$ cat config.mk
export PLATFORM = ihp-sg13g2
export DESIGN_NAME = sync_fifo
export DESIGN_NICKNAME = d
export VERILOG_FILES = /design/src/rtl/sync_fifo_pkg.sv /design/src/rtl/sync_fifo_mem.sv /design/src/rtl/sync_fifo.sv
export SDC_FILE = /design/constraint.sdc
export NUM_CORES = 1
export LEC_CHECK = 0
export BUFFER_PORTS_ARGS = -buffer_cell sg13g2_buf_2
export CORE_MARGIN = 20
export CORE_UTILIZATION = 40
export DETAILED_ROUTE_END_ITERATION = 10
export GPL_TIMING_DRIVEN = 0
export PLACE_DENSITY_LB_ADDON = 0.12
export SLEW_MARGIN = 25
export SYNTH_ARGS = -nofsm -noshare
export SYNTH_HDL_FRONTEND = slang
export SYNTH_SLANG_ARGS = --single-unit
$ cat constraint.sdc
create_clock -name clk -period 1.5 [get_ports clk]
set_clock_uncertainty 0.1 [all_clocks]
set_input_delay 0 -clock clk [delete_from_list [all_inputs] [get_ports clk]]
set_output_delay 0 -clock clk [all_outputs]
set_load 0.02 [all_outputs]
$ cat src/rtl/sync_fifo_pkg.sv
// Shared types and helpers for the synchronous FIFO.
// Pointer wrap uses an explicit compare, so DEPTH does not need to be a power of two.
package sync_fifo_pkg;

   typedef enum logic [1:0] {
      OP_IDLE = 2'b00,
      OP_RD   = 2'b01,
      OP_WR   = 2'b10,
      OP_BOTH = 2'b11
   } fifo_op_e;

   function automatic int unsigned wrap_inc(input int unsigned ptr, input int unsigned depth);
      return (ptr == depth - 1) ? 0 : ptr + 1;
   endfunction

endpackage

$ cat src/rtl/sync_fifo_mem.sv
// Simple dual-port storage array: synchronous write port, registered read port.
// The array itself is never reset; only the read register is.
module sync_fifo_mem #(
   parameter int unsigned DEPTH = 10,
   parameter int unsigned WIDTH = 4,
   parameter int unsigned AW    = $clog2(DEPTH)
) (
   input  logic             clk,
   input  logic             rst,
   input  logic             wr_en,
   input  logic [AW-1:0]    wr_addr,
   input  logic [WIDTH-1:0] wr_data,
   input  logic             rd_en,
   input  logic [AW-1:0]    rd_addr,
   output logic [WIDTH-1:0] rd_data
);

   logic [WIDTH-1:0] mem_q [DEPTH];
   logic [WIDTH-1:0] rd_data_d;
   logic [WIDTH-1:0] rd_data_q;

   always_ff @(posedge clk) begin
      if (wr_en) begin
         mem_q[wr_addr] <= wr_data;
      end
   end

   always_comb begin
      rd_data_d = rd_data_q;
      if (rd_en) begin
         rd_data_d = mem_q[rd_addr];
      end
   end

   always_ff @(posedge clk or posedge rst) begin
      if (rst) begin
         rd_data_q <= '0;
      end else begin
         rd_data_q <= rd_data_d;
      end
   end

   assign rd_data = rd_data_q;

endmodule

$ cat src/rtl/sync_fifo.sv
// Single-clock FIFO with arbitrary depth; pointers, occupancy count and flags live here.
// Illegal requests (write when full, read when empty) are silently dropped.
module sync_fifo
   import sync_fifo_pkg::*;
#(
   parameter int unsigned DEPTH = 10,
   parameter int unsigned WIDTH = 4
) (
   input  logic             clk,
   input  logic             asrst,
   input  logic             wren,
   input  logic [WIDTH-1:0] wrdata,
   output logic             full,
   input  logic             rden,
   output logic [WIDTH-1:0] rddata,
   output logic             empty
);

   localparam int unsigned AW = $clog2(DEPTH);
   localparam int unsigned CW = $clog2(DEPTH + 1);

   logic [AW-1:0] wr_ptr_d, wr_ptr_q;
   logic [AW-1:0] rd_ptr_d, rd_ptr_q;
   logic [CW-1:0] count_d, count_q;
   logic          wr_ok, rd_ok;
   fifo_op_e      op;

   // Flags come straight from the registered count, so no input reaches an output combinationally.
   assign full  = (count_q == CW'(DEPTH));
   assign empty = (count_q == '0);
   assign wr_ok = wren && !full;
   assign rd_ok = rden && !empty;
   assign op    = fifo_op_e'({wr_ok, rd_ok});

   always_comb begin
      wr_ptr_d = wr_ptr_q;
      rd_ptr_d = rd_ptr_q;
      count_d  = count_q;
      if (wr_ok) begin
         wr_ptr_d = AW'(wrap_inc(32'(wr_ptr_q), DEPTH));
      end
      if (rd_ok) begin
         rd_ptr_d = AW'(wrap_inc(32'(rd_ptr_q), DEPTH));
      end
      case (op)
         OP_WR:   count_d = count_q + 1'b1;
         OP_RD:   count_d = count_q - 1'b1;
         default: count_d = count_q;
      endcase
   end

   always_ff @(posedge clk or posedge asrst) begin
      if (asrst) begin
         wr_ptr_q <= '0;
         rd_ptr_q <= '0;
         count_q  <= '0;
      end else begin
         wr_ptr_q <= wr_ptr_d;
         rd_ptr_q <= rd_ptr_d;
         count_q  <= count_d;
      end
   end

   sync_fifo_mem #(
      .DEPTH (DEPTH),
      .WIDTH (WIDTH),
      .AW    (AW)
   ) u_mem (
      .clk     (clk),
      .rst     (asrst),
      .wr_en   (wr_ok),
      .wr_addr (wr_ptr_q),
      .wr_data (wrdata),
      .rd_en   (rd_ok),
      .rd_addr (rd_ptr_q),
      .rd_data (rddata)
   );

endmodule

### Yosys cells after proc, flatten, opt, wreduce, memory -nomap -nowiden

Memories as Yosys holds them, arrays and structs flattened. A register that Yosys moved wholly into a read port is not among the register bits.
Cells that the tools add are included.
W data, S select, Z words.

| storage, ports and cells | value |
|---|---|
| bits in registers | 12 |
| bits in writable memories | 40 |
| input port bits | 8 |
| output and inout port bits | 6 |
| logic and storage cells | 24 |
| memories kept | 1 |

| cells by class | value |
|---|---|
| $add $sub $neg | 4 |
| eq/ne operators | 5 |
| mux-type cells | 5 |
| reductions and logical operators | 6 |

Memory list:

| name | words | bits a word | rd ports | clocked after memory_dff | wr ports | line | source |
|---|---|---|---|---|---|---|---|
| u_mem.mem_q | 10 | 4 | 1 | 1 | 1 | sync_fifo_mem.sv:18 | `logic [WIDTH-1:0] mem_q [DEPTH];` |

Operator list:

| cell | number |
|---|---|
| $add A4 B1 Y4 const B | 3 |
| $eq A4 B4 Y1 const B | 3 |
| $mux W4 | 2 |
| $pmux W4 S2 | 1 |
| $logic_not A4 Y1 | 1 |
| $sub A4 B1 Y4 const B | 1 |
| $eq A2 B1 Y1 const B | 1 |
| $eq A2 B2 Y1 const B | 1 |
| $logic_and A1 B1 Y1 | 2 |
| $logic_not A1 Y1 | 2 |
| $mux W1 | 2 |
| $reduce_bool A2 Y1 | 1 |

### Longest topological paths before layout

Gate-level depths: netlist of the first run.

| logic depth | value |
|---|---|
| depth after elaboration | 5 |
| depth in mapped cells | 7 |

### Modules after synthesis

From an unflattened synthesis of the first run, not the netlist that was laid out.

| second synthesis, totals | value |
|---|---|
| cells, all modules | 238 |
| area total of the unflattened synthesis | 5192.8 um^2 |

Modules (own cells, without submodules):

| module | instances | cells each | area each (um^2) | sequential area each (um^2) |
|---|---|---|---|---|
| sync_fifo_mem | 1 | 162 | 3975.4 | 2155.5 |
| sync_fifo | 1 | 76 | 1217.4 | 587.9 |

### Least setup slack after synthesis of the first run

No wires, ideal clock.

| timing path | value |
|---|---|
| path type | flip-flop to flip-flop |
| start | register count_q[0] |
| end | register rd_ptr_q[1] |
| library setup time | 0.119 ns |
| arrival time | 1.135 ns |
| required time | 1.281 ns |
| path slack | 0.146 ns |
| cell stages (with the launch flop) | 7 |
| period minus slack after synthesis | 1.354 ns |
| path through | dfrbpq_1 -> buf_8 -> nor4_1 -> nor2_2 -> nand2_1 -> nor3_1 -> a21o_1 |

| on the way | value |
|---|---|
| word-level cells in the longest chain between the ends | 3 |

Ends and longest elaborated chain:

| item | line | source |
|---|---|---|
| start: declaration | sync_fifo.sv:24 | `logic [CW-1:0] count_d, count_q;` |
| start signal: assignment | sync_fifo.sv:60 | `count_q <= count_d;` |
| $logic_not A4 Y1 | sync_fifo.sv:30 | `assign empty = (count_q == '0);` |
| net empty | sync_fifo.sv:16 | `output logic empty` |
| $logic_not A1 Y1 | sync_fifo.sv:32 | `assign rd_ok = rden && !empty;` |
| $logic_and A1 B1 Y1 | sync_fifo.sv:32 |  |
| end signal: assignment | sync_fifo.sv:59 | `rd_ptr_q <= rd_ptr_d;` |
| end: declaration | sync_fifo.sv:23 | `logic [AW-1:0] rd_ptr_d, rd_ptr_q;` |

The timed path passes the listed nets, and every way through them passes these cells.
A chain may end at the register's enable or synchronous reset.

### Worst setup path in the final report of the first run

| timing path | value |
|---|---|
| start | register count_q[0] |
| end | memory u_mem.mem_q[8][3] |

| on the way | value |
|---|---|
| word-level cells in the longest chain between the ends | 5 |

Ends and longest elaborated chain:

| item | line | source |
|---|---|---|
| $eq A4 B4 Y1 | sync_fifo.sv:29 | `assign full = (count_q == CW'(DEPTH));` |
| $logic_not A1 Y1 | sync_fifo.sv:31 | `assign wr_ok = wren && !full;` |
| $logic_and A1 B1 Y1 | sync_fifo.sv:31 |  |
| $mux W1 | sync_fifo_mem.sv:23 | `if (wr_en) begin` |
| $mux W1 (not written as such) | sync_fifo_mem.sv:24 | `mem_q[wr_addr] <= wr_data;` |
| end: declaration | sync_fifo_mem.sv:18 |  |

No other way between the ends.

==> results_dict.tcl, run 1 <==
set metrics [dict create \
    critPathMaxStageDelay_ns 0.26 \
    grt_pass1_wl_microns 11600 \
    crit_type "reg -> reg" \
    cts_buffers 9 \
    dpl.cell_count 274 \
    syn_area_sq_mm 0.00490 \
    path_clk_slew_ns 0.05 \
    critPathMaxFanout 8 \
    yosysWarnings 1 \
    wl_per_cell_microns 24.8 \
    drv_fanout 0 \
    setup_slack_ns 0.0837 \
    grt_start_max_net_pins 9 \
    syn2layout_area_growth_pct 16.9 \
    yosysTopAreaCell "dfrbpq_1" \
    dieWidth_microns 151 \
    synth.most_common_cell "dfrbpq_1" \
    maxSlewHeadroom 0.856 \
    reg2reg_from "count_q[0]$_DFFE_PP0P_" \
    tightest_slew_ns 0.360 \
    antenna_found_initial 0 \
    nNetsFinal 306 \
    final.min_clock_period_ns 1.42 \
    cts_root_buf "buf_4" \
    cp_cell_sequence "buf_8 > buf_8 > or2_1 > o21ai_1 > buf_4 > nand2b_1 > nor3_2 > mux2_1" \
    cts_buffer_depth 2 \
    nWellTaps 0 \
    htreeDepth 3 \
    synth_seq_cells 56 \
    setup_viol 0 \
    final-hold-violation-count 0 \
    syn_avg_cell_area_sq_um 23.0 \
    vdd_drop_max_uv 9170 \
    grt_pass1_vias 1843 \
    maxCapViolCount 0 \
    cp_data_arrival_time_ns 1.44 \
    dpl_worst_slack_ns -0.0972 \
    vias_per_cell 5.69 \
    fp.dieH_microns 151 \
    rsz0062_at_grt "false" \
    r2r-end "u_mem.mem_q[8][3]$_DFFE_PP_" \
    p_per_area_mw_per_mm2 972 \
    cp.required_ns 1.52 \
    nFillCells 671 \
    cp_slowest_cell "nor3_2" \
    outcome "finished, final reports clean" \
    reg2reg_depth 8 \
    drt_iter0_drc 72 \
    ios 14 \
    vias 1683 \
    synthTopCellsByArea "dfrbpq_1 56%, mux2_1 18%, mux4_1 6.2%" \
    insertion_delay_ns 0.24 \
    yosysUniqueCellTypes 30 \
    crit_top_cell "buf_8" \
    grt_usage 0.0471 \
    startpoint_type "flop" \
    drc 0 \
    fin_cells 296 \
    postRouteAntennaNets 0 \
    n_antenna_cell 0 \
    globalRouteOverflowTotal 0 \
    cts_num_sinks 56 \
    start_util 0.419 \
    fmax_mhz 706 \
    fin_crit_sh 0.944 \
    core.rowCount 28 \
    synthFlopType "dfrbpq_1" \
    synthCells 213 \
    wirelength_microns 7340 \
    core_sq_mm 0.0117 \
    cp-startpoint "count_q[0]$_DFFE_PP0P_" \
    fin_tns_setup_ns 0 \
    hold_ws_ns 0.219 \
    hold_class "reg -> reg" \
    synth_commonest_cells "56 x dfrbpq_1, 48 x mux2_1, 12 x o21ai_1" \
    dieArea_sq_mm 0.0227 \
    leakage_nw 402 \
    drive_gt1_frac 0.122 \
    multi_input_area_sq_mm 0.00201 \
    final_core_utilization 0.490 \
    r2r_slack_ns 0.08 \
    firstDrtPassIters 4 \
    port_buffers 9 \
    register_area_sq_mm 0.00274 \
    endpoint "u_mem.mem_q[8][3]$_DFFE_PP_" \
    place.gp.congestion 0.463 \
    synth.top_cell.area_share 0.560 \
    drv_slew 0 \
    yosysSeqAreaShare 0.560 \
    cts_tree "built" \
    place_hpwl_microns 5510 \
    end_kind "flop" \
]
==> area by class of cell <==
type                    instances  area share
inverters                       7     0.00665
clock buffers                   9      0.0228
tie cells                      40      0.0507
repair buffers                 35      0.0710
multi-input cells             138       0.352
plain buffers                  11      0.0184
flip-flops and latches         56       0.479
==> metal layers <==
layer,vias up,wire [microns],GRT usage
Metal5,-,0,0
Metal4,0,82,0
Metal3,17,3430,0.0812
Metal2,723,3830,0.110
Metal1,943,-,-
==> worst min path at each step <==
stage / start / to / slack [ns] / depth (start not counted)
after floorplan: u_mem.rd_data[0]$_DFFE_PP0P_ / rddata[0] / 0.1 / 0
after global placement: u_mem.rd_data[3]$_DFFE_PP0P_ / rddata[3] / 0.16 / 1
after detailed placement: asrst / count_q[2]$_DFFE_PP0P_ / 0.13 / 2
after CTS: u_mem.mem_q[9][3]$_DFFE_PP_ / u_mem.mem_q[9][3]$_DFFE_PP_ / 0.22 / 1
after global routing: u_mem.rd_data[3]$_DFFE_PP0P_ / u_mem.rd_data[3]$_DFFE_PP0P_ / 0.23 / 1
final: u_mem.mem_q[9][3]$_DFFE_PP_ / u_mem.mem_q[9][3]$_DFFE_PP_ / 0.22 / 1
==> cell usage in the layout (no fill, tap or decap), drive strengths merged, types with 7 or more instances in the layout <==
master,instances
nand2b,8
dlygate4sd3,7
tiehi,40
inv,7
dfrbpq,56
nor3,7
mux2,48
o21ai,12
a21oi,8
mux4,8
buf,48
nor2,11
==> state kept, by name, indices dropped and copies added (netlist names) <==
name and cells:
u_mem.mem_q 40, count_q 4, wr_ptr_q 4, rd_ptr_q 4, u_mem.rd_data 4
==> per-stage QoR <==
step / instance area [sq um] / power, W
2_1_floorplan: 5180 / 0.00458
3_3_place_gp: 5270 / 0.00493
3_5_place_dp: 5360 / 0.00499
4_1_cts: 5650 / 0.00556
5_1_grt: 5730 / 0.00585
6_report: 5730 / 0.00557
==> critical path: cells and delay by family (launching register included) <==
kind / cells / cell delay, ns
buffers and inverters: 3 / 0.25
AOI/OAI and AO/OA: 1 / 0.07
DFF: 1 / 0.19
and+or+nand+nor: 3 / 0.47
muxes: 1 / 0.22
==> timing repair <==
action | in CTS | in global routing
setup endpoints to repair | 38 | 29
resized for setup | 4 | 4
hold buffers | 7 | 0
pin swaps | 2 | 3
setup buffers | 2 | 4
endpoints found under the hold margin | 11 | 0
==> power by group <==
| group | internal [W] | total, W | switching [W] |
|---|---|---|---|
| sequential | 0.00301 | 0.00331 | 0.000296 |
| combinational | 0.00105 | 0.00172 | 0.000678 |
| clock | 0.000222 | 0.000537 | 0.000315 |
| total | 0.00428 | 0.00557 | 0.00129 |
==> cell families after synthesis <==
logic type | synth area share
AO/OA/AOI/OAI | 0.0478
AND/OR/NAND/NOR | 0.101
XOR/XNOR | 0.0207
flip-flops | 0.560
multiplexers | 0.240
other | 0.00148
buffers and inverters | 0.0292
Note: power is estimated with default switching activity, not from simulation.
==> run 2, diff against run 1 <==
Settings changed: PLACE_DENSITY_LB_ADDON 0.12 to default.
==> run 2 against run 1 <==
Net effect:
- flip-flop and latch count stayed put
- final cell count stayed put
- critical path depth is 1 higher
- combinational power hardly changed
- global-route usage hardly changed
- via count hardly changed
- power is 0.46% lower
- first-iteration DRC count is 1.4% lower
- count of clock-buffer cells in the layout stayed put
- critical path type unchanged
- critical endpoint is now u_mem.mem_q[4][1]$_DFFE_PP_
- largest power group unchanged
==> results_dict.tcl, run 2 (synthesis results as in run 1) <==
set metrics [dict create \
    metal3WireLength_microns 3310 \
    cts_root_buf "buf_4" \
    wl_per_cell_microns 24.5 \
    crit_buf_inv 4 \
    outcome "finished, final reports clean" \
    dpl.cell_count 274 \
    wirelength_microns 7250 \
    cts_num_sinks 56 \
    wirelength_metal2_microns 3800 \
    core_sq_mm 0.0117 \
    fin_cells 296 \
    final_common_cell "dfrbpq_1" \
    globalRouteOverflowTotal 0 \
    syn2layout_area_growth_pct 16.8 \
    final-hold-violation-count 0 \
    cellInternalPower_w 0.00428 \
    crit_family "simple AND/OR/NAND/NOR gates" \
    crit_type "reg -> reg" \
    end_kind "flop" \
    start_util 0.419 \
    insertion_delay_ns 0.23 \
    drv_fanout 0 \
    cts_buffers 9 \
    maxSlewHeadroom 0.856 \
    cts_buffer_depth 2 \
    place_hpwl_microns 5510 \
    core.rowCount 28 \
    n_antenna_cell 0 \
    fmax_mhz 699 \
    vias_per_cell 5.68 \
    cts_tree "built" \
    grt_pass1_vias 1807 \
    cp_slowest_cell "or3_1" \
    hold_class "reg -> reg" \
    path_clk_slew_ns 0.05 \
    setup_viol 0 \
    grt_start_max_net_pins 9 \
    critPathMaxFanout 8 \
    seqPwrFrac 0.596 \
    largest_register_ffs 40 \
    clkPwrFrac 0.095 \
    hold_ws_ns 0.218 \
    drive_gt1_frac 0.122 \
    dieArea_sq_mm 0.0227 \
    grt_usage 0.0469 \
    drc 0 \
    final.min_clock_period_ns 1.43 \
    fp.dieH_microns 151 \
    cp_data_arrival_time_ns 1.45 \
    dieWidth_microns 151 \
    maxCapViolCount 0 \
    combinationalPowerShare 0.309 \
    htreeDepth 3 \
    port_buffers 9 \
    leakage_nw 409 \
    startpoint_type "flop" \
    grt_pass1_wl_microns 11600 \
    place.gp.congestion 0.463 \
    tightest_slew_ns 0.360 \
    layout_common_cells "55 x dfrbpq_1, 48 x mux2_1, 40 x tiehi" \
    critPathMaxStageDelay_ns 0.22 \
    dr_wl_metal4_microns 133 \
    regMostFlops "u_mem.mem_q" \
    p_switching_w 0.00126 \
    vias 1682 \
    crit_top_cell "buf_8" \
    fin_crit_sh 0.954 \
    nWellTaps 0 \
    p_sw_frac 0.228 \
    firstDrtPassIters 4 \
    cp.required_ns 1.52 \
    rsz0062_at_grt "false" \
    cp_cell_sequence "buf_8 > buf_8 > or2_1 > o21ai_1 > buf_4 > or3_1 > nor3_2 > buf_8 > mux2_1" \
    nNetsFinal 306 \
    drv_slew 0 \
    postRouteAntennaNets 0 \
    p_per_area_mw_per_mm2 968 \
    drt_iter0_drc 71 \
    vdd_drop_max_uv 6060 \
    ios 14 \
    antenna_found_initial 0 \
]
[run 2: final timing paths]
kind                                             startpoint                          end  slack, ns  depth (start not counted)
worst max-delay path                 count_q[0]$_DFFE_PP0P_  u_mem.mem_q[4][1]$_DFFE_PP_       0.07                          9
worst min-delay path            u_mem.mem_q[9][1]$_DFFE_PP_  u_mem.mem_q[9][1]$_DFFE_PP_       0.22                          1
worst max register to register       count_q[0]$_DFFE_PP0P_  u_mem.mem_q[4][1]$_DFFE_PP_       0.07                          9
worst min register to register  u_mem.mem_q[9][1]$_DFFE_PP_  u_mem.mem_q[9][1]$_DFFE_PP_       0.22                          1
max in group asynchronous                             asrst      rd_ptr_q[1]$_DFFE_PP0P_       0.45                          5
min in group asynchronous                             asrst       count_q[3]$_DFFE_PP0P_       0.26                          3
[run 2: layer usage]
layer   vias to the layer above  share of wire  global-route usage
Metal3                       29           0.46              0.0763
Metal5                        -              0                   0
Metal2                      716           0.52               0.116
Metal4                        0          0.018                   0
Metal1                      937              -                   -
[run 2: final cells by class]
cell class	count	area, sq um
fill	643	5960
sequential	56	2750
multi-input combinational	138	2010
timing repair buffer	35	399
tie	40	290
clock buffer	9	131
buffer	11	105
inverter	7	38.1
[run 2: metrics by stage]
step	cell area (sq um)	util	total power [W]	TNS, ns	worst slack (ns)
2_1_floorplan	5180	-	0.00458	0	0.146
3_3_place_gp	5270	0.451	0.00490	0	0.0943
3_5_place_dp	5360	0.459	0.00499	-1.68	-0.127
4_1_cts	5680	0.486	0.00556	0	0.0190
5_1_grt	5720	0.490	0.00583	0	0.0212
6_report	5720	0.490	0.00554	0	0.0687
[run 2: power by group through the flow]
| stage | Sequential, W | Combinational [W] | Clock [W] |
|---|---|---|---|
| after floorplan | 0.00327 | 0.00131 | 0 |
| after global placement | 0.00333 | 0.00157 | 0 |
| after detailed placement | 0.00335 | 0.00164 | 0 |
| after CTS | 0.00331 | 0.00170 | 0.000546 |
| after global routing | 0.00337 | 0.00187 | 0.000592 |
| final | 0.00331 | 0.00171 | 0.000524 |
[run 2: repair_timing]
action                     4_1_cts  5_1_grt
setup endpoints to repair       36       27
pin swaps                        3        3
setup buffers                    3        3
hold buffers                     7        0
resized for setup                4        5
hold endpoints to repair        11        0
==> run 3, diff against run 2 <==
Settings changed: ABC_AREA from default to 1.
Clock period 1.5 ns to 1.3 ns, I/O delays scaled along.
==> run 3 against run 2 <==
Net effect:
- register-to-register slack hardly changed
- final cell count is 37% higher
- worst setup slack worse by 0.014 ns
- synthesized cell count is 46% higher
- die area hardly changed
- core utilization is 0.61 points higher
- sequential power is 11% higher
- synthesized area hardly changed
- combinational power is 6% higher
- largest power group unchanged
==> results_dict.tcl, run 3 <==
set metrics [dict create \
    port_buffers 13 \
    synth.top_cell.area_share 0.559 \
    start_util 0.420 \
    clkPwrFrac 0.100 \
    grt_pass1_wl_microns 13800 \
    grt_pass1_vias 2307 \
    dieWidth_microns 151 \
    grt_usage 0.0553 \
    insertion_delay_ns 0.24 \
    wl_per_cell_microns 21.7 \
    seqPwrFrac 0.603 \
    crit_type "reg -> reg" \
    p_sw_frac 0.281 \
    htreeDepth 3 \
    critPathMaxFanout 7 \
    yosysTopAreaCell "dfrbpq_1" \
    synthCells 310 \
    largest_register_ffs 40 \
    reg2reg_depth 9 \
    yosysWarnings 1 \
    n_antenna_cell 0 \
    grt_start_max_net_pins 9 \
    synth_seq_cells 56 \
    globalRouteOverflowTotal 0 \
    fin_cells 406 \
    vias 2295 \
    wirelength_microns 8820 \
    synth_commonest_cells "57 x nand2_1, 56 x dfrbpq_1, 49 x o21ai_1" \
    p_switching_w 0.00171 \
    fmax_mhz 803 \
    cts_tree "built" \
    syn_area_sq_mm 0.00490 \
    hold_ws_ns 0.194 \
    dpl_worst_slack_ns -0.174 \
    cts_buffer_depth 2 \
    dpl.cell_count 375 \
    cts_root_buf "buf_4" \
    cts_buffers 9 \
    nNetsFinal 416 \
    fp.dieH_microns 151 \
    regMostFlops "u_mem.mem_q" \
    vias_per_cell 5.65 \
    yosysUniqueCellTypes 21 \
    synthTopCellsByArea "dfrbpq_1 56%, o21ai_1 9.1%, nand2_1 8.4%" \
    firstDrtPassIters 4 \
    setup_slack_ns 0.0550 \
    maxCapViolCount 0 \
    drv_slew 0 \
    nWellTaps 0 \
    rsz0062_at_grt "true" \
    p_per_area_mw_per_mm2 1050 \
    outcome "finished, final reports clean" \
    final.min_clock_period_ns 1.24 \
    syn2layout_area_growth_pct 18.1 \
    setup_viol 0 \
    antenna_found_initial 0 \
    place.gp.congestion 0.472 \
    drive_gt1_frac 0.135 \
    leakage_nw 389 \
    path_clk_slew_ns 0.05 \
    fin_tns_setup_ns 0 \
    cts_num_sinks 56 \
    tightest_slew_ns 0.269 \
    postRouteAntennaNets 0 \
    vdd_drop_max_uv 12000 \
    startpoint_type "flop" \
    drt_iter0_drc 107 \
    dieArea_sq_mm 0.0227 \
    fin_crit_sh 0.958 \
    ios 14 \
    final_cell_area_sq_mm 0.00579 \
    syn_avg_cell_area_sq_um 15.8 \
    drc 0 \
    drv_fanout 0 \
    final_common_cell "nand2_1" \
    cellInternalPower_w 0.00437 \
    hold_class "reg -> reg" \
    yosysSeqAreaShare 0.559 \
    combinationalPowerShare 0.297 \
    hold_path_depth 2 \
    maxSlewHeadroom 0.893 \
    end_kind "flop" \
    place_hpwl_microns 6560 \
    synth.most_common_cell "nand2_1" \
    core.rowCount 28 \
    placed_area_sq_mm 0.00540 \
    final-hold-violation-count 0 \
    synthFlopType "dfrbpq_1" \
    cp_data_arrival_time_ns 1.26 \
    layout_common_cells "55 x nand2_1, 52 x dfrbpq_1, 49 x o21ai_1" \
    cp.required_ns 1.31 \
    core_sq_mm 0.0117 \
]
-- run 3: repair_timing --
action                                 4_1_cts  5_1_grt
gates resized for setup                      5        9
setup endpoints to repair                   28       33
setup buffers                                1       15
endpoints found under the hold margin       12        0
hold buffers                                 7        0
pin swaps                                    1        7
-- run 3: power groups by stage --
stage / clock (W) / combinational (W) / sequential [W]
detailed placement: 0 / 0.00170 / 0.00370
floorplan: 0 / 0.00122 / 0.00365
finish: 0.000608 / 0.00181 / 0.00367
global placement: 0 / 0.00160 / 0.00369
CTS: 0.000634 / 0.00172 / 0.00368
global route: 0.000688 / 0.00202 / 0.00373
-- run 3: final cells by class --
type | instances | area [sq um]
Multi-Input combinational cell | 213 | 1920
Timing Repair Buffer | 49 | 466
Tie cell | 40 | 290
Fill cell | 715 | 5890
Inverter | 30 | 172
Sequential cell | 56 | 2750
Clock buffer | 9 | 131
Buffer | 9 | 65.3
-- run 3: layer usage --
| metal | global-route usage | wire length (microns) | vias up |
|---|---|---|---|
| Metal1 | - | - | 1218 |
| Metal4 | 0 | 148 | 0 |
| Metal2 | 0.132 | 4670 | 1040 |
| Metal5 | 0 | 0 | - |
| Metal3 | 0.0934 | 4000 | 37 |
-- run 3: worst max-delay path: stages (launching register included) --
cell and delay, ns:
dfrbpq_2 0.19, nor2_2 0.09, nand2_2 0.07, nand2_2 0.10, nand2_2 0.15, nor2_2 0.11, a21oi_2 0.05, buf_2 0.09
xnor2_1 0.10, a22oi_1 0.07
-- run 3: stage by stage --
| stage | util | total power [W] |
|---|---|---|
| after CTS | 0.485 | 0.00603 |
| after floorplan | - | 0.00487 |
| after global routing | 0.496 | 0.00644 |
| after global placement | 0.454 | 0.00529 |
| final | 0.496 | 0.00609 |
| after detailed placement | 0.462 | 0.00540 |
-- run 3: worst paths after layout --
kind                                             start                           end  slack [ns]
min reg2reg                u_mem.mem_q[9][2]$_DFFE_PP_   u_mem.mem_q[9][2]$_DFFE_PP_        0.19
max reg2reg                     count_q[2]$_DFFE_PP0P_        count_q[2]$_DFFE_PP0P_        0.06
max in group asynchronous                        asrst       rd_ptr_q[1]$_DFFE_PP0P_        0.20
min                        u_mem.mem_q[9][2]$_DFFE_PP_   u_mem.mem_q[9][2]$_DFFE_PP_        0.19
min in group asynchronous                        asrst  u_mem.rd_data[3]$_DFFE_PP0P_        0.28
max                             count_q[2]$_DFFE_PP0P_        count_q[2]$_DFFE_PP0P_        0.06
-- run 3: kinds of logic after synthesis --
group | after synthesis | share of synthesized area
AO/OA/AOI/OAI | 71 | 0.137
buffers and inverters | 40 | 0.0496
other | 1 | 0.00148
AND/OR/NAND/NOR | 135 | 0.232
flip-flops | 56 | 0.559
XOR/XNOR | 7 | 0.0207
